**src/rtl/generic_fifo_sync.sv**
```systemverilog
// generic_fifo_sync: single-clock FIFO with level count,
// almost-full/almost-empty flags and synchronous clear.
module generic_fifo_sync #(
    parameter int dw = 8,
    parameter int aw = 4,
    parameter int n  = 2
) (
    input  logic          clk,
    input  logic          rst,
    input  logic          clr,
    input  logic [dw-1:0] din,
    input  logic          we,
    output logic [dw-1:0] dout,
    input  logic          re,
    output logic          full,
    output logic          empty,
    output logic          full_n,
    output logic          empty_n,
    output logic [aw:0]   level
);

    localparam int DEPTH = 1 << aw;

    localparam logic [aw:0]   LV_FULL = (aw+1)'(DEPTH);
    localparam logic [aw:0]   LV_AF   = (aw+1)'(DEPTH - n);
    localparam logic [aw:0]   LV_AE   = (aw+1)'(n);
    localparam logic [aw:0]   LV_ONE  = (aw+1)'(1);
    localparam logic [aw-1:0] PT_ONE  = aw'(1);

    logic [dw-1:0] mem [DEPTH];
    logic [aw-1:0] wp;
    logic [aw-1:0] rp;
    logic [aw:0]   cnt;
    logic          wa;
    logic          ra;

    assign wa = we && !full && !clr;
    assign ra = re && !empty && !clr;

    assign level   = cnt;
    assign empty   = (cnt == '0);
    assign full    = (cnt == LV_FULL);
    assign full_n  = (cnt >= LV_AF);
    assign empty_n = (cnt <= LV_AE);

    // Storage has no reset; only the pointers define valid contents.
    always_ff @(posedge clk) begin
        if (wa)
            mem[wp] <= din;
    end

    always_ff @(posedge clk or negedge rst) begin
        if (!rst) begin
            wp <= '0;
            rp <= '0;
        end else if (clr) begin
            wp <= '0;
            rp <= '0;
        end else begin
            if (wa)
                wp <= wp + PT_ONE;
            if (ra)
                rp <= rp + PT_ONE;
        end
    end

    always_ff @(posedge clk or negedge rst) begin
        if (!rst) begin
            cnt <= '0;
        end else if (clr) begin
            cnt <= '0;
        end else begin
            unique case ({wa, ra})
                2'b10:   cnt <= cnt + LV_ONE;
                2'b01:   cnt <= cnt - LV_ONE;
                default: cnt <= cnt;
            endcase
        end
    end

    // dout holds through clear and ignored reads.
    always_ff @(posedge clk or negedge rst) begin
        if (!rst)
            dout <= '0;
        else if (ra)
            dout <= mem[rp];
    end

endmodule

```
**config.mk**
```make
export PLATFORM = asap7
export DESIGN_NAME = generic_fifo_sync
export DESIGN_NICKNAME = d
export VERILOG_FILES = /design/src/rtl/generic_fifo_sync.sv
export SDC_FILE = /design/constraint.sdc
export NUM_CORES = 1
export LEC_CHECK = 0
export BUFFER_PORTS_ARGS = -buffer_cell BUFx2_ASAP7_75t_R
export CAP_MARGIN = 20
export CORE_MARGIN = 0.5
export CORE_UTILIZATION = 40
export CORNER = TC
export CTS_CLUSTER_DIAMETER = 8
export CTS_CLUSTER_SIZE = 20
export DETAILED_ROUTE_END_ITERATION = 6
export PLACE_DENSITY = 0.57
export SLEW_MARGIN = 5
export SYNTH_ARGS = -nofsm -noshare
export SYNTH_HDL_FRONTEND = slang
export SYNTH_SLANG_ARGS = --single-unit
export TNS_END_PERCENT = 50
```
**constraint.sdc**
```tcl
# times in ps, capacitances in fF
create_clock -name clk -period 380 [get_ports clk]
set_clock_uncertainty 15 [all_clocks]
set_input_delay 19 -clock clk [delete_from_list [all_inputs] [get_ports clk]]
set_output_delay 19 -clock clk [all_outputs]
set_load 0.5 [all_outputs]
```
-- Word-level counts from Yosys, hierarchy flattened
Memory sizes are Yosys's and may differ from the RTL's. A register that Yosys moved wholly into a read port is not among the register bits.
Cells that the tools add are included.
- bits in registers: 13
- memory bits (writable): 128
- output and inout port bits: 17
- memories: 1
- memories (name ; depth ; bits a word ; read ports ; clocked after memory_dff ; wr ports ; RTL line ; text):
    mem ; 16 ; 8 ; 1 ; 1 ; 1 ; 30 ; logic [dw-1:0] mem [DEPTH];
- $add $sub $neg: 4
- magnitude comparators: 2
- equality and inequality tests: 3
- mux-type cells: 8
- reductions and logical operators: 12
- operators by type and width (kind ; number):
    4-bit two-way mux ; 4
    5-bit one-hot mux with 2 select lines ; 1
    4-bit by 1-bit adder with 4-bit output (second input constant) ; 2
    5-bit by 1-bit adder with 5-bit output (second input constant) ; 1
    5-bit equality test (second input constant) ; 1
    5-bit by 4-bit greater-or-equal comparator with 1-bit output (second input constant) ; 1
    5-bit by 2-bit <= comparator with 1-bit output (second input constant) ; 1
    5-bit logical NOT ; 1
    5-bit two-way mux ; 1
    5-bit by 1-bit subtractor with 5-bit output (second input constant) ; 1
    1-bit logical AND ; 4
    1-bit logical NOT ; 4
    2-bit nonzero test ; 2
    3-bit nonzero test ; 1
    2-bit by 1-bit equality test with 1-bit output (second input constant) ; 1
    2-bit equality test (second input constant) ; 1
    1-bit two-way mux ; 2

-- Logic depth before layout (Yosys ltp)
- depth after elaboration: 7
- gate-level depth with buffers: 11
- depth with buffers taken out: 10

-- Worst setup path before layout
Ideal clock, no wire load.
- kind: register -> register
- start: reg cnt[2] (netlist: level[2])
- end: reg cnt[3] (netlist: level[3])
- setup time: 19.0 ps
- arrival time: 365.1 ps
- data required time: 346.0 ps
- slack: -19.1 ps
- cell stages (with the launch flop): 12
- path buffers: 1
- cell sequence: DFFASRHQNx1 > AND4x2 > BUFx6f > OR3x1 > NAND2x2 > INVx4 > FAx1 > FAx1 > AND3x1 > AOI221x1 > OA21x2 > AO21x1
- longest elaborated chain between the ends: 7
- elaborated cells between the ends (all ways): 15
- those cells by class: add/sub: 2; eq/ne: 3; mux: 2; reduce/logical: 8
- RTL lines (element ; RTL line ; text):
    start, declared ; 33 ; logic [aw:0] cnt;
    start signal, assigned ; 74 ; 2'b10: cnt <= cnt + LV_ONE;
    start signal, assigned ; 75 ; 2'b01: cnt <= cnt - LV_ONE;
    start signal, assigned ; 76 ; default: cnt <= cnt;
    5-bit equality test / 5-bit logical NOT (equally long branches) ; 42, 41 ;
    1-bit logical NOT, on equally long branches ; 37, 38 ;
    1-bit logical AND, on equally long branches (2 in a row) ; 37, 38 ;
    2-bit by 1-bit equality test with 1-bit output / 2-bit equality test (equally long branches) ; 73 ; unique case ({wa, ra})
    5-bit one-hot mux with 2 select lines ; 73 ;
    5-bit two-way mux ; 70 ; end else if (clr) begin
Several ways; a longest one is shown, not always the timed one.
A chain may end at the register's enable or synchronous reset.

-- Worst setup path in the final report
- start: reg cnt[3] (netlist: level[3])
- end: reg cnt[4] (netlist: level[4])
The elaborated chain is that of the path after synthesis.

==> results.py <==
metrics = {
    "run_status": {
        "outcome": "finished clean",
    },
    "global_route": {
        "grt_util_all_layers_pct": 9.402,
        "grt.busiest_layer": "M2",
        "grt_overflow": 0,
        "grt_use_m4_pct": 2.185,
        "grt_max_degree": 57,
        "m2_usage_pct": 23.80,
        "grt_pass1_wl_um": 3378,
        "grtUsagem3_pct": 18.18,
        "first_global_vias": 6373,
    },
    "logic_synthesis": {
        "synth_cells": 786,
        "yosysWarnings": 1,
        "ys.flop_type": "DFFHQNx1",
        "synth_cell_types": 39,
        "yosysSeqAreaShare_pct": 43.72,
        "synth_area_leader_cell": "DFFHQNx1",
        "ys_ff_latch": 149,
        "synthArstFlopShare_pct": 14.09,
        "synth_area_um2": 103.6,
        "syn_avg_cell_area_um2": 0.1318,
        "synth.area.top_cells": "DFFHQNx1 (36%), AO21x1 (15%), NOR2x1 (11%)",
        "synth_top_area_share_pct": 36.03,
    },
    "worst_setup_path": {
        "worstPathRequired_ps": 441,
        "crit_chain": "AND4x2 -> OR3x1 -> NAND2x2 -> INVx4 -> FAx1 -> BUFx3 -> OR3x1 -> AO21x1 -> OA211x2 -> OR3x1",
        "setup.worst_path.start": "level[3]$_DFFE_PN0P_",
        "critPathCapture": "level[4]$_DFFE_PN0P_",
        "arrival_ps": 434,
        "reg2reg_depth": 10,
        "path_depth": 10,
        "slowest_delay_ps": 73,
        "r2r_end": "level[4]$_DFFE_PN0P_",
        "cp_top_family": "simple AND/OR/NAND/NOR gates",
        "path_buf_inv": 2,
        "regToRegStartpoint": "level[3]$_DFFE_PN0P_",
        "crit_type": "flip-flop to flip-flop",
        "rrSetupSlack_ps": 7,
        "cp-start-kind": "flip-flop",
        "cpMaxStageDelayCell": "DFFASRHQNx1",
        "endpoint_kind": "flip-flop",
        "crit_top_cell": "OR3x1",
        "cp_max_fo": 5,
    },
    "final_layout": {
        "drive_above_1_share_pct": 26.89,
        "post-route-util_pct": 45.24,
        "antenna_cells": 0,
        "fillers": 1260,
        "layout_commonest_cell": "AO21x1",
        "fin_nets": 861,
        "final_cell_mix": "AO21x1 (174), DFFHQNx1 (128), NOR2x1 (125), AND2x2 (62), BUFx2 (59)",
        "final_area_um2": 115.6,
        "syn_to_final_growth_pct": 11.58,
    },
    "clocking": {
        "clk_pin_slew_ps": 17,
        "clock_latency_ps": 85,
        "cts_inserted_buffers": 17,
        "ctsHtreeMaxLevel": 4,
        "cts.sinks": 149,
        "cts_tree": "built",
        "root_buffer": "BUFx4",
        "cts_buffer_depth": 2,
    },
    "drt": {
        "route.detailed.drc": 0,
        "avgViaCountPerCell": 7.223,
        "drt_first_pass_iters": 6,
        "ant_nets": 0,
        "wl_per_cell_um": 2.244,
        "vias": 7057,
        "totalWireLength_um": 2192,
        "drt_iter0_drc": 182,
    },
    "power": {
        "irDropWorstVdd_uv": 6647,
        "power.density_nw_per_um2": 14110,
        "p_sw_uw": 495.5,
        "power.total_uw": 1631,
        "p_int_uw": 1135,
        "clockPowerShare_pct": 30.7,
        "p_sw_share_pct": 30.39,
        "power.leakage_uw": 0.1021,
        "comb_power_share_pct": 29.4,
        "power_frac_seq_pct": 39.9,
    },
    "floorplan": {
        "start_util_pct": 40.55,
        "core_area_um2": 255.5,
        "die_w_um": 17.09,
        "dieHeight_um": 17.09,
        "io_pins": 30,
        "rows": 59,
        "die-area_um2": 292.1,
    },
    "run": {
        "drv_cap": 0,
    },
    "placement": {
        "portBuffers": 29,
        "dpl.hpwl_um": 1416,
        "dpl_cell_area_um2": 106.7,
        "gp_congestion": 0.5920,
    },
    "timing": {
        "whs_ps": 3.926,
        "finalCriticalPeriod_ps": 373.1,
        "setup-violations-final": 0,
        "tightestPinTransition_ps": 149.0,
        "fmax_ghz": 2.680,
        "grt_setup_unrepaired": "no",
        "max_slew_margin_pct": 53.44,
        "period_share_pct": 98.19,
        "drv_slew": 0,
        "hold_viol_final": 0,
    },
    "worst_hold_path": {
        "hold_path.class": "input port to flip-flop",
    },
}
==> layout make-up <==
type	instances	area [µm²]	share of cell area (%)
tie	21	0.9185	0.7947
clock inverter	9	1.094	0.9460
clock buffer	23	5.161	4.465
timing repair buffer	84	6.619	5.727
multi-input combinational	528	51.00	44.12
inverter	45	2.070	1.791
tap	118	3.441	2.977
sequential	149	45.29	39.18
==> worst min path at each step <==
stage | startpoint | to | slack, ps | cells past startpoint
after floorplan | rst | dout[0]$_DFFE_PN0P_ | -17 | 0
after detailed placement | rst | level[0]$_DFFE_PN0P_ | 24 | 1
after CTS | re | level[3]$_DFFE_PN0P_ | 3 | 6
final | din[6] | mem[9][6]$_DFFE_PP_ | 4 | 4
after global placement | rst | level[0]$_DFFE_PN0P_ | 23 | 1
after global routing | din[6] | mem[8][6]$_DFFE_PP_ | 2 | 4
==> worst register-to-register path, stage delays in order, from the launching register on <==
cell         delay, ps
DFFASRHQNx1         73
AND4x2              45
OR3x1               28
NAND2x2             15
INVx4               11
FAx1                26
BUFx3               30
OR3x1               33
AO21x1              23
OA211x2             37
OR3x1               29
==> per-layer routing <==
layer,up-vias,wire length [µm]
M1,2756,-
M2,3950,955
M3,307,1042
M4,44,163
M5,0,30
M6,0,0
M7,-,0
==> logic make-up after synthesis <==
family / count (synthesis) / synth area share, %
buffers and inverters: 108 / 7.136
XOR/XNOR: 2 / 0.3096
AO/OA/AOI/OAI: 246 / 23.87
other: 1 / 0.04222
adder cells (fa/ha/maj): 2 / 0.3941
flip-flops: 149 / 43.72
AND/OR/NAND/NOR: 278 / 24.53
==> metrics by stage <==
step                      cells  setup WS [ps]  setup TNS [ps]
after CTS                   974          3.947               0
after detailed placement    912       -0.05179        -0.05179
after global routing        977         0.3588               0
final                       977          6.866               0
after global placement      912          8.745               0
after floorplan             806         -19.05          -19.05
==> power groups by stage <==
stage	clock network (µW)	registers, µW	logic (µW)
after floorplan	0	658	391
after global placement	0	664	462
after detailed placement	0	665	465
after CTS	504	651	475
after global routing	520	655	504
final	501	650	479
==> sequential cells by signal (all words and copies together), names as in the netlist <==
name and flops:
dout 8, wp 4, rp 4, mem 128, level 5
==> cell usage after synthesis (3+ instances only) <==
cell and n:
OR3x1 16, AO221x1 16, BUFx6f 3, OA211x2 18, DFFASRHQNx1 21, INVx1 42, OA21x2 12, OAI22x1 8
AND3x1 9, AO21x1 174, NOR2x1 125, DFFHQNx1 128, AND4x1 18, BUFx3 20, NOR3x1 3, AOI22x1 8
NAND2x1 27, BUFx2 38, OR2x2 10, AND2x2 62
==> timing repair <==
action                                  CTS  global route
endpoints found under the setup margin    1             2
hold buffers                             28             1
endpoints found under the hold margin   162             1
resized for setup                         0             1
setup buffers                             2             2
cloned                                    0             0
pin swaps                                 4             5
Power figures use the tool's default switching activity.
